File: config.mk
export PLATFORM = ihp-sg13g2
export DESIGN_NAME = fdc_reg_responder
export DESIGN_NICKNAME = d
export VERILOG_FILES = /design/src/rtl/fdc_reg_responder.sv
export SDC_FILE = /design/constraint.sdc
export NUM_CORES = 1
export LEC_CHECK = 0
export ABC_AREA = 1
export BUFFER_PORTS_ARGS = -buffer_cell sg13g2_buf_4
export CORE_MARGIN = 20
export CORE_UTILIZATION = 40
export DETAILED_ROUTE_END_ITERATION = 6
export HOLD_SLACK_MARGIN = 0.02
export REMOVE_ABC_BUFFERS = 1
export SETUP_SLACK_MARGIN = 0.3
export SYNTH_ARGS = -nofsm -noshare
export SYNTH_HDL_FRONTEND = slang
export SYNTH_SLANG_ARGS = --single-unit
File: constraint.sdc
create_clock -name eclk -period 2.5 [get_ports eclk]
set_clock_uncertainty 0.05 [all_clocks]
set_input_delay 0.5 -clock eclk [delete_from_list [all_inputs] [get_ports eclk]]
set_output_delay 0.5 -clock eclk [all_outputs]
set_load 0.05 [all_outputs]
File: src/rtl/fdc_reg_responder.sv
// rtl/fdc_reg_responder.sv - WD179x-style register responder between the CoCo bus and the AVR disk engine
module fdc_reg_responder #(
    parameter int HALT_TIMEOUT = 1024,
    parameter int TO_W         = 11
) (
    input  logic       eclk,
    input  logic       reset,
    input  logic       scs_n,
    input  logic [3:0] c_addr,
    input  logic       c_rw,
    input  logic [7:0] c_din,
    output logic [7:0] c_dout,
    input  logic [2:0] a_addr,
    input  logic       a_wr,
    input  logic       a_rd,
    input  logic [7:0] a_din,
    output logic [7:0] a_dout,
    output logic       a_regint,
    output logic       halt_n,
    output logic       nmi_n
);

    logic [7:0]      dskcon, cmd_reg, track, sector, data_reg;
    logic [4:0]      stat_hi;
    logic            busy, drq, intrq, lost, cmd_pending, xfer_evt;
    logic [TO_W-1:0] to_cnt;

    logic [7:0]      dskcon_nx, cmd_reg_nx, track_nx, sector_nx, data_reg_nx;
    logic [4:0]      stat_hi_nx;
    logic            busy_nx, drq_nx, intrq_nx, lost_nx, cmd_pending_nx, xfer_evt_nx;
    logic [TO_W-1:0] to_cnt_nx, to_inc;

    logic c_wr, c_fdc, c_rd_stat, c_data_acc;
    logic halt_req, timeout;
    logic unused_addr;

    assign unused_addr = c_addr[2];

    assign c_wr       = ~scs_n & ~c_rw;
    assign c_fdc      = ~scs_n & c_addr[3];
    assign c_rd_stat  = c_fdc & c_rw & (c_addr[1:0] == 2'd0);
    assign c_data_acc = c_fdc & (c_addr[1:0] == 2'd3);

    assign halt_req = dskcon[7] & busy & ~drq & ~intrq & ~lost;
    assign to_inc   = to_cnt + TO_W'(1);
    // Fires on the edge the counter reaches HALT_TIMEOUT-1 so halt_n is low for exactly HALT_TIMEOUT cycles.
    assign timeout  = halt_req & ~halt_n & (to_inc == TO_W'(HALT_TIMEOUT - 1));

    assign a_regint = cmd_pending | xfer_evt;

    always_comb begin
        c_dout = 8'hFF;
        if (c_addr[3]) begin
            case (c_addr[1:0])
                2'd0:    c_dout = {stat_hi, lost, drq, busy};
                2'd1:    c_dout = track;
                2'd2:    c_dout = sector;
                default: c_dout = data_reg;
            endcase
        end
    end

    always_comb begin
        case (a_addr)
            3'd0:    a_dout = dskcon;
            3'd1:    a_dout = cmd_reg;
            3'd2:    a_dout = track;
            3'd3:    a_dout = sector;
            3'd4:    a_dout = data_reg;
            3'd5:    a_dout = {stat_hi, 3'b000};
            3'd6:    a_dout = {2'b00, ~halt_n, lost, intrq, drq, busy, cmd_pending};
            default: a_dout = 8'h00;
        endcase
    end

    // Effects are applied in priority order: CoCo acknowledges and timeout, then AVR, then CoCo writes.
    always_comb begin
        dskcon_nx      = dskcon;
        cmd_reg_nx     = cmd_reg;
        track_nx       = track;
        sector_nx      = sector;
        data_reg_nx    = data_reg;
        stat_hi_nx     = stat_hi;
        busy_nx        = busy;
        drq_nx         = drq;
        intrq_nx       = intrq;
        lost_nx        = lost;
        cmd_pending_nx = cmd_pending;
        xfer_evt_nx    = xfer_evt;
        to_cnt_nx      = to_cnt;

        if (!halt_req)
            to_cnt_nx = '0;
        else if (!halt_n)
            to_cnt_nx = to_inc;

        if (c_rd_stat)
            intrq_nx = 1'b0;
        if (timeout) begin
            lost_nx  = 1'b1;
            intrq_nx = 1'b1;
            busy_nx  = 1'b0;
        end
        if (c_data_acc && drq)
            drq_nx = 1'b0;

        if (a_rd && a_addr == 3'd6)
            xfer_evt_nx = 1'b0;
        if (c_data_acc && drq)
            xfer_evt_nx = 1'b1;
        if (a_rd && a_addr == 3'd1)
            cmd_pending_nx = 1'b0;

        if (a_wr) begin
            case (a_addr)
                3'd2: track_nx  = a_din;
                3'd3: sector_nx = a_din;
                3'd4: begin
                    data_reg_nx = a_din;
                    drq_nx      = 1'b1;
                end
                3'd5: stat_hi_nx = a_din[7:3];
                3'd6: begin
                    if (a_din[0]) begin
                        busy_nx  = 1'b0;
                        drq_nx   = 1'b0;
                        intrq_nx = 1'b1;
                    end
                    if (a_din[1])
                        drq_nx = 1'b1;
                end
                default: ;
            endcase
        end

        if (c_wr) begin
            if (!c_addr[3]) begin
                dskcon_nx = c_din;
            end else begin
                case (c_addr[1:0])
                    2'd0: begin
                        cmd_reg_nx     = c_din;
                        cmd_pending_nx = 1'b1;
                        drq_nx         = 1'b0;
                        busy_nx        = (c_din[7:4] != 4'hD);
                        if (c_din[7:4] == 4'hD) begin
                            if (c_din[3])
                                intrq_nx = 1'b1;
                        end else begin
                            intrq_nx = 1'b0;
                            lost_nx  = 1'b0;
                        end
                    end
                    2'd1:    track_nx    = c_din;
                    2'd2:    sector_nx   = c_din;
                    default: data_reg_nx = c_din;
                endcase
            end
        end
    end

    always_ff @(posedge eclk or posedge reset) begin
        if (reset) begin
            dskcon      <= 8'h00;
            cmd_reg     <= 8'h00;
            track       <= 8'h00;
            sector      <= 8'h00;
            data_reg    <= 8'h00;
            stat_hi     <= 5'h00;
            busy        <= 1'b0;
            drq         <= 1'b0;
            intrq       <= 1'b0;
            lost        <= 1'b0;
            cmd_pending <= 1'b0;
            xfer_evt    <= 1'b0;
            to_cnt      <= '0;
            halt_n      <= 1'b1;
            nmi_n       <= 1'b1;
        end else begin
            dskcon      <= dskcon_nx;
            cmd_reg     <= cmd_reg_nx;
            track       <= track_nx;
            sector      <= sector_nx;
            data_reg    <= data_reg_nx;
            stat_hi     <= stat_hi_nx;
            busy        <= busy_nx;
            drq         <= drq_nx;
            intrq       <= intrq_nx;
            lost        <= lost_nx;
            cmd_pending <= cmd_pending_nx;
            xfer_evt    <= xfer_evt_nx;
            to_cnt      <= to_cnt_nx;
            halt_n      <= ~halt_req;
            nmi_n       <= ~(intrq & dskcon[7]);
        end
    end

endmodule

# [Word level (Yosys, flattened, before mapping)]
# Index checks and enable logic that the tools add are counted.
[word_totals] rom_bits=0 latchBits=0 register_bits=64 ram_bits=0 n_memories=0 in_bits=29
[classes] n_reduce_logical=10 n_mux=56 n_eq_ne=13 bitwise_logic=22 add_sub_neg=1 shifts=0 n_div=0 multipliers=0 n_lt_le_gt_ge=0
[op_table] op="two-way mux 8 bit" n=16
[op_table] op="one-hot mux 8 bit (7 select lines)" n=1
[op_table] op="two-way mux 1 bit" n=35
[op_table] op="one-hot mux 8 bit (3 select lines)" n=1
[op_table] op="two-way mux 11 bit" n=2
[op_table] op="bitwise AND 1 bit" n=12
[op_table] op="adder 11 x 1 -> 11 bit (second input constant)" n=1
[op_table] op="== test 11 x 10 -> 1 bit (second input constant)" n=1
[op_table] op="== test 3 bit (second input constant)" n=3
[op_table] op="NOT 1 bit" n=9
[op_table] op="== test 3 x 2 -> 1 bit (second input constant)" n=2
[op_table] op="== test 2 bit (second input constant)" n=2
[op_table] op="== test 4 bit (second input constant)" n=1
[op_table] op="inequality test 4 bit (second input constant)" n=1
[op_table] op="AND reduction 2 bit" n=2
[op_table] op="== test 3 x 1 -> 1 bit (second input constant)" n=1
[op_table] op="logical AND 1 bit" n=3
[op_table] op="logical NOT 3 bit" n=1
[op_table] op="AND reduction 3 bit" n=1
[op_table] op="OR reduction 3 bit" n=1
[op_table] op="== test 2 x 1 -> 1 bit (second input constant)" n=1
[op_table] op="logical NOT 2 bit" n=1
[op_table] op="inequality test 2 bit (second input constant)" n=1
[op_table] op="one-hot mux 1 bit (2 select lines)" n=1
[op_table] op="other kinds (2)" n=2

# [Longest topological paths before layout]
# Gate-level depths: netlist of the first run.
[depth] ltp_word=15 ltp_mapped=9

# [Least setup slack after synthesis of the first run]
# No wires, ideal clock.
[synth_path] path_type="input-to-output" startpoint="in a_addr[1]" endpoint="out a_dout[4]" t_required_ns=1.950 cell_stages=5 arrival_ns=1.274 path_slack_ns=0.676 cell_sequence="nor2b_1 -> nand2_1 -> inv_1 -> a22oi_1 -> nand4_1"
[synth_via] elab_chain_cells=2 elab_cells_between_ends=8 cone_classes="eq/ne (6); mux (1); reduce/logical (1)"
[synth_rtl] element="from (decl)" line="13" source="input logic [2:0] a_addr,"
[synth_rtl] element="== test 3 bit (tied with other cells)" line="64" source="case (a_addr)"
[synth_rtl] element="one-hot mux 8 bit (7 select lines) *" line="64"
[synth_rtl] element="to (decl)" line="17" source="output logic [7:0] a_dout,"
# Mark *: on every way between the ends. The rest lies on a longest branch, timed or not.

# [Final worst setup path of the first run]
# Same ends and word-level chain as after synthesis.

==> results of run 1 <==
## power by group through the flow
stage | Combinational (mW) | Clock [mW] | Sequential, mW
6_report | 0.380 | 0.759 | 1.68
5_1_grt | 0.416 | 0.808 | 1.69
4_1_cts | 0.382 | 0.769 | 1.68
3_5_place_dp | 0.380 | 0 | 1.69
3_3_place_gp | 0.375 | 0 | 1.69
2_1_floorplan | 0.238 | 0 | 1.66
## kinds of logic (layout without fill, tap and decap cells)
kind of cell / after synthesis / in the layout
AND/OR/NAND/NOR: 198 / 198
AO/OA/AOI/OAI: 88 / 88
flip-flops: 64 / 64
buffers and inverters: 57 / 140
multiplexers: 3 / 3
XOR/XNOR: 1 / 1
## routing by layer
layer	GRT usage [%]	up-vias	wire (um)
Metal5	0	-	20
Metal4	0	4	667
Metal3	13.4	109	7020
Metal2	18.3	1523	7010
Metal1	-	1649	-
## how the worst max path moves through the flow
| stage | to | cells after the start | from | slack (ns) |
|---|---|---|---|---|
| 2_1_floorplan | busy | 1 | reset | 0.62 |
| 3_3_place_gp | a_dout[4] | 7 | a_addr[1] | 0.58 |
| 3_5_place_dp | a_dout[4] | 7 | a_addr[1] | 0.56 |
| 4_1_cts | a_dout[4] | 7 | a_addr[1] | 0.55 |
| 5_1_grt | a_dout[4] | 7 | a_addr[1] | 0.45 |
| 6_report | a_dout[4] | 7 | a_addr[1] | 0.56 |
## synth_stat cells
| cell type | count | area share (%) |
|---|---|---|
| inv_4 | 1 | 0.18 |
| a221oi_1 | 11 | 2.6 |
| buf_1 | 3 | 0.36 |
| o21ai_1 | 28 | 4.2 |
| nand3b_1 | 1 | 0.21 |
| a22oi_1 | 35 | 6.2 |
| nor2_1 | 22 | 2.6 |
| nand2_1 | 88 | 10 |
| and2_1 | 1 | 0.15 |
| nand2b_1 | 3 | 0.45 |
| inv_1 | 50 | 4.5 |
| a21o_1 | 1 | 0.21 |
| dfrbpq_1 | 64 | 51 |
| mux2_1 | 3 | 0.89 |
| nand4_1 | 5 | 0.89 |
| buf_2 | 3 | 0.45 |
| nand2_2 | 5 | 0.89 |
| nand3_1 | 45 | 6.7 |
| nor3_2 | 1 | 0.27 |
| xnor2_1 | 1 | 0.24 |
| nor2b_1 | 3 | 0.45 |
| nor2b_2 | 1 | 0.21 |
| or2_1 | 1 | 0.15 |
| a21oi_1 | 13 | 1.9 |
| nor2_2 | 10 | 1.8 |
| nor3_1 | 12 | 1.8 |
## cell type report
cell class | count | area (um^2)
fillers | 858 | 7150
repair buffers | 72 | 856
clock buffers | 17 | 392
flip-flops and latches | 64 | 3140
multi-input cells | 290 | 2640
inverters | 51 | 283
## worst reg2reg max path: stages (launching register included)
cell      delay [ns]
dfrbpq_1        0.23
nand2_2         0.09
nor2_2          0.09
nand4_1         0.21
nor3_2          0.19
nand2_2         0.10
nand2_2         0.04
nor2b_2         0.09
==> impl_metrics.csv, run 1 <==
group,metric,value,unit
drt,drt_wl_total,14.7,mm
power_and_ir_drop,total_power,2.82,mW
clocking,tritoncts,"done",
min_path,hp-class,"register to register",
synthesis,synth_xor_area_share,0.238,%
placement,port_buffers,46,
min_path,hold_depth,2,
clocking,cts_hold_buf,0,
timing,slew_viol_final,0,
cells_and_area,regMostFlops,"to_cnt",
setup_path,criticalPathCategory,"input port to output port",
floorplan,rows,31,
placement,hpwl,11.3,mm
cells_and_area,drive_above_1_share,16.4,%
synthesis,synth_comb_area_leader,"simple AND/OR/NAND/NOR gates",
synthesis,syn-cell-area,6110,um^2
min_path,hold_start,"dskcon[3]",
clocking,clock_sinks,64,
cells_and_area,post-route-util,50.6,%
clocking,cts_root_buf,"buf_4",
power_and_ir_drop,p_leak,483,nW
clocking,cts_resized,0,
timing,max_freq,516,MHz
setup_path,startpoint_type,"input port",
synthesis,synth_mux_area_share,0.891,%
timing,fin_tns_setup,0,ns
global_routing,grt_pass1_vias,3336,
cells_and_area,layout_commonest_cell,"nand2_1",
synthesis,ys_seq_area_share,51.3,%
synthesis,synthSimpleGateAreaFrac,27.0,%
floorplan,die_height,164,um
clocking,postCtsSetupBuffers,0,
setup_path,critPathArrivalTime,1.39,ns
clocking,cts_made_buffers,17,
timing,fin_crit_sh,77.5,%
power_and_ir_drop,p_seq_share,59.6,%
placement,placed_area,6920,um^2
drt,avgViaCountPerCell,6.65,
status,violations,"max-fanout violations",
drt,first_pass_iters,5,
timing,rsz0062_at_grt,"false",
global_routing,grt_max_degree,17,
global_routing,grt_pass1_wl,22.9,mm
cells_and_area,syn2layout_area_growth,19.6,%
power_and_ir_drop,power_density,386,nW/um^2
clocking,clk_pin_slew,0.03,ns
power_and_ir_drop,p_sw,0.591,mW
setup_path,r2r_slack,1.30,ns
timing,drv_fanout,1,
placement,preCtsSetupSlack,0.562,ns
setup_path,r2r_start,"to_cnt[0]",
timing,period_minus_slack,1.94,ns
cells_and_area,nets,525,
cells_and_area,final_cells,494,
power_and_ir_drop,ir_worst_vdd,4380,uV
cells_and_area,final_area,7310,um^2
setup_path,worstPathMaxFanout,8,
run,cap_violations,0,
cells_and_area,diodes,0,
timing,tightestPinTransition,0.439,ns
timing,setup_violations,0,
floorplan,dieWidth,164,um
setup_path,worstPathRequired,1.95,ns
drt,drcViolationCount,0,
setup_path,cp_num_buf_inv,3,
floorplan,n_tap_cell,0,
drt,drt-initial-drc-count,199,
floorplan,core-area,14500,um^2
drt,drtAntennaViolNets,0,
synthesis,synthCells,411,
setup_path,critical-path-top-delay-family,"buffers and inverters",
drt,routed-via-count,3285,
timing,slew_headroom,82.5,%
synthesis,yosys_warnings,1,
floorplan,start_util,42.3,%
global_routing,antenna_found_initial,0,
setup_path,path_cells,"buf_4, nor2b_1, nand2_1, inv_1, a22oi_1, nand4_1, buf_4",
power_and_ir_drop,switching_share,21.0,%
power_and_ir_drop,internal-power,2.23,mW
timing,worst_slack,0.562,ns
global_routing,track_usage,7.78,%
setup_path,critPathMaxStageDelay,0.20,ns
placement,dp.cells,477,
setup_path,endpoint_kind,"output port",
synthesis,synth-compound-area-share,15.1,%
cells_and_area,final_cell_mix,"nand2_1, dfrbpq_1, inv_1",
power_and_ir_drop,clkPwrFrac,26.9,%
synthesis,avgSynthCellArea,14.9,um^2
clocking,clk_latency,0.33,ns
cells_and_area,largest_reg_flops,11,
synthesis,ys_ff_latch,64,
status,outcome,"finished with violations",
placement,place_congestion,0.516,
drt,wl_per_cell,29.8,um
setup_path,reg2reg_depth,7,
floorplan,ios,48,
timing,holdWs,0.241,ns
min_path,min_to,"dskcon[3]",
setup_path,crit_top_cell,"buf_4",
timing,finalHoldViolations,0,
synthesis,yosysUniqueCellTypes,26,
clocking,cts-htree-levels,4,
clocking,clk_path_buf_depth,2,
floorplan,die_area,26800,um^2
setup_path,slowest_stage,"inv_1",
global_routing,overflow,0,
power_and_ir_drop,comb_power_share,13.5,%
setup_path,r2r_end,"to_cnt[10]",
Note: power is estimated with default switching activity, not from simulation.
==> inputs of run 2 (changes only) <==
==> constraint.sdc (replaced) <==
create_clock -name eclk -period 1.6 [get_ports eclk]
set_clock_uncertainty 0.05 [all_clocks]
set_input_delay 0.32 -clock eclk [delete_from_list [all_inputs] [get_ports eclk]]
set_output_delay 0.32 -clock eclk [all_outputs]
set_load 0.05 [all_outputs]
==> impl_metrics.csv, run 2 (synthesis results as in run 1) <==
group,metric,value,unit
status,outcome,"finished with violations",
status,violations,"max-fanout violations",
timing,slew_viol_final,0,
clocking,cts_made_buffers,17,
power_and_ir_drop,power_density,564,nW/um^2
floorplan,core-area,14500,um^2
clocking,tritoncts,"done",
setup_path,startpoint_type,"input port",
placement,preCtsSetupSlack,0.0929,ns
cells_and_area,regMostFlops,"to_cnt",
floorplan,die_area,26800,um^2
clocking,clk_pin_slew,0.03,ns
power_and_ir_drop,p_sw,0.965,mW
timing,worst_slack,0.209,ns
cells_and_area,layout_commonest_cell,"nand2_1",
setup_path,slowest_stage,"buf_4",
global_routing,metal2_usage,18.6,%
setup_path,endpoint_kind,"output port",
drt,first_pass_iters,4,
clocking,cts-htree-levels,4,
global_routing,overflow,0,
power_and_ir_drop,clkPwrFrac,26.5,%
clocking,clk_path_buf_depth,2,
cells_and_area,nets,553,
timing,drv_fanout,1,
placement,place_congestion,0.515,
cells_and_area,fillers,783,
cells_and_area,largest_reg_flops,11,
drt,wl_per_cell,29.5,um
min_path,hp-class,"input port to register",
power_and_ir_drop,ir_worst_vdd,6510,uV
global_routing,antenna_found_initial,0,
floorplan,start_util,42.3,%
drt,routed-via-count,3407,
floorplan,die_height,164,um
cells_and_area,final_cell_mix,"nand2_1, dfrbpq_1, nand3_1",
setup_path,path_cells,"buf_16, nor2b_2, nand2_2, inv_2, nand2_1, nand4_1, buf_4",
timing,slew_headroom,82.8,%
global_routing,grtUsagemetal3,13.6,%
power_and_ir_drop,p_leak,463,nW
drt,drcViolationCount,0,
setup_path,worstPathRequired,1.23,ns
timing,fin_crit_sh,86.9,%
timing,finalHoldViolations,0,
setup_path,critPathArrivalTime,1.02,ns
drt,drtAntennaViolNets,0,
cells_and_area,diodes,0,
power_and_ir_drop,comb_power_share,15.4,%
drt,drt-initial-drc-count,243,
timing,max_freq,719,MHz
floorplan,ios,48,
floorplan,dieWidth,164,um
timing,period_minus_slack,1.39,ns
global_routing,grt_max_degree,17,
global_routing,top_usage_layer,"Metal2",
floorplan,rows,31,
setup_path,criticalPathCategory,"input port to output port",
global_routing,grt_pass1_vias,3350,
run,cap_violations,0,
global_routing,grt_pass1_wl,23.0,mm
placement,hpwl,11.5,mm
clocking,cts_root_buf,"buf_4",
drt,avgViaCountPerCell,6.53,
power_and_ir_drop,p_seq_share,58.1,%
power_and_ir_drop,internal-power,3.57,mW
setup_path,worstPathMaxFanout,5,
cells_and_area,syn2layout_area_growth,31.7,%
cells_and_area,drive_above_1_share,26.4,%
timing,setup_violations,0,
global_routing,metal4_usage,0,%
clocking,clock_sinks,64,
clocking,clk_latency,0.33,ns
timing,rsz0062_at_grt,"true",
floorplan,n_tap_cell,0,
drt,drt_wl_total,15.4,mm
timing,fin_tns_setup,0,ns
global_routing,track_usage,7.91,%
timing,tightestPinTransition,0.431,ns
placement,port_buffers,46,
setup_path,critPathMaxStageDelay,0.14,ns
power_and_ir_drop,switching_share,21.3,%
==> run 2: changes by cell type in the layout (fill, tap and decap cells not counted), moves of 6 or more <==
cell and delta:
buf_4 -12, nand2_1 -7, dfrbpq_1 -8, buf_1 +7, inv_4 +6, inv_2 +6
buf_8 +22, dfrbpq_2 +8, nand2_2 +7, buf_2 +8, inv_1 -14
==> run 2: cell type report <==
| class | instances | area [um^2] | area share [%] |
|---|---|---|---|
| flip-flops and latches | 64 | 3150 | 39.1 |
| repair buffers | 100 | 1460 | 18.1 |
| clock buffers | 17 | 392 | 4.87 |
| inverters | 51 | 352 | 4.37 |
| multi-input cells | 290 | 2690 | 33.5 |
==> run 2: power by group through the flow <==
stage	clock (mW)	sequential, mW	combinational [mW]
2_1_floorplan	0	2.60	0.371
3_3_place_gp	0	2.64	0.593
3_5_place_dp	0	2.64	0.602
4_1_cts	1.21	2.62	0.668
5_1_grt	1.28	2.65	0.751
6_report	1.20	2.64	0.698
==> run 2: layer usage <==
metal	routed length [um]	share of wire (%)	up-vias
Metal4	698	4.5	2
Metal2	7340	48	1581
Metal5	52	0.34	-
Metal1	-	-	1700
Metal3	7330	48	124
==> run 2: path summary, 6_finish.rpt <==
kind,start,end,slack (ns),cells past startpoint
worst max-delay path,a_addr[1],a_dout[4],0.21,7
worst min-delay path,a_din[4],stat_hi[1],0.14,3
worst max register to register,busy,busy,0.42,7
worst min register to register,xfer_evt,xfer_evt,0.24,2
max in group asynchronous,reset,dskcon[1],0.85,4
min in group asynchronous,reset,cmd_reg[5],0.19,2
==> run 2: stage by stage <==
step	util (%)	hold slack, ns	instance area (um^2)	total power [mW]	instances
CTS	54.7	0.128	7900	4.51	517
floorplan	-	0.216	6060	2.97	405
global route	55.7	0.115	8050	4.68	522
detailed placement	48.8	0.230	7060	3.24	489
finish	55.7	0.137	8050	4.54	522
global placement	48.8	0.230	7060	3.23	489
==> run 2: repair_timing <==
action                                  in CTS  in global routing
hold buffers                                 0                  0
endpoints found under the setup margin      16                 21
pin swaps                                   16                 19
setup buffers                               11                  5
gates resized for setup                     57                 20
==> run 2: worst max-delay path, delay by kind of cell <==
kind	cells	cell delay, ns
simple gates	4	0.41
buf+inv	3	0.29
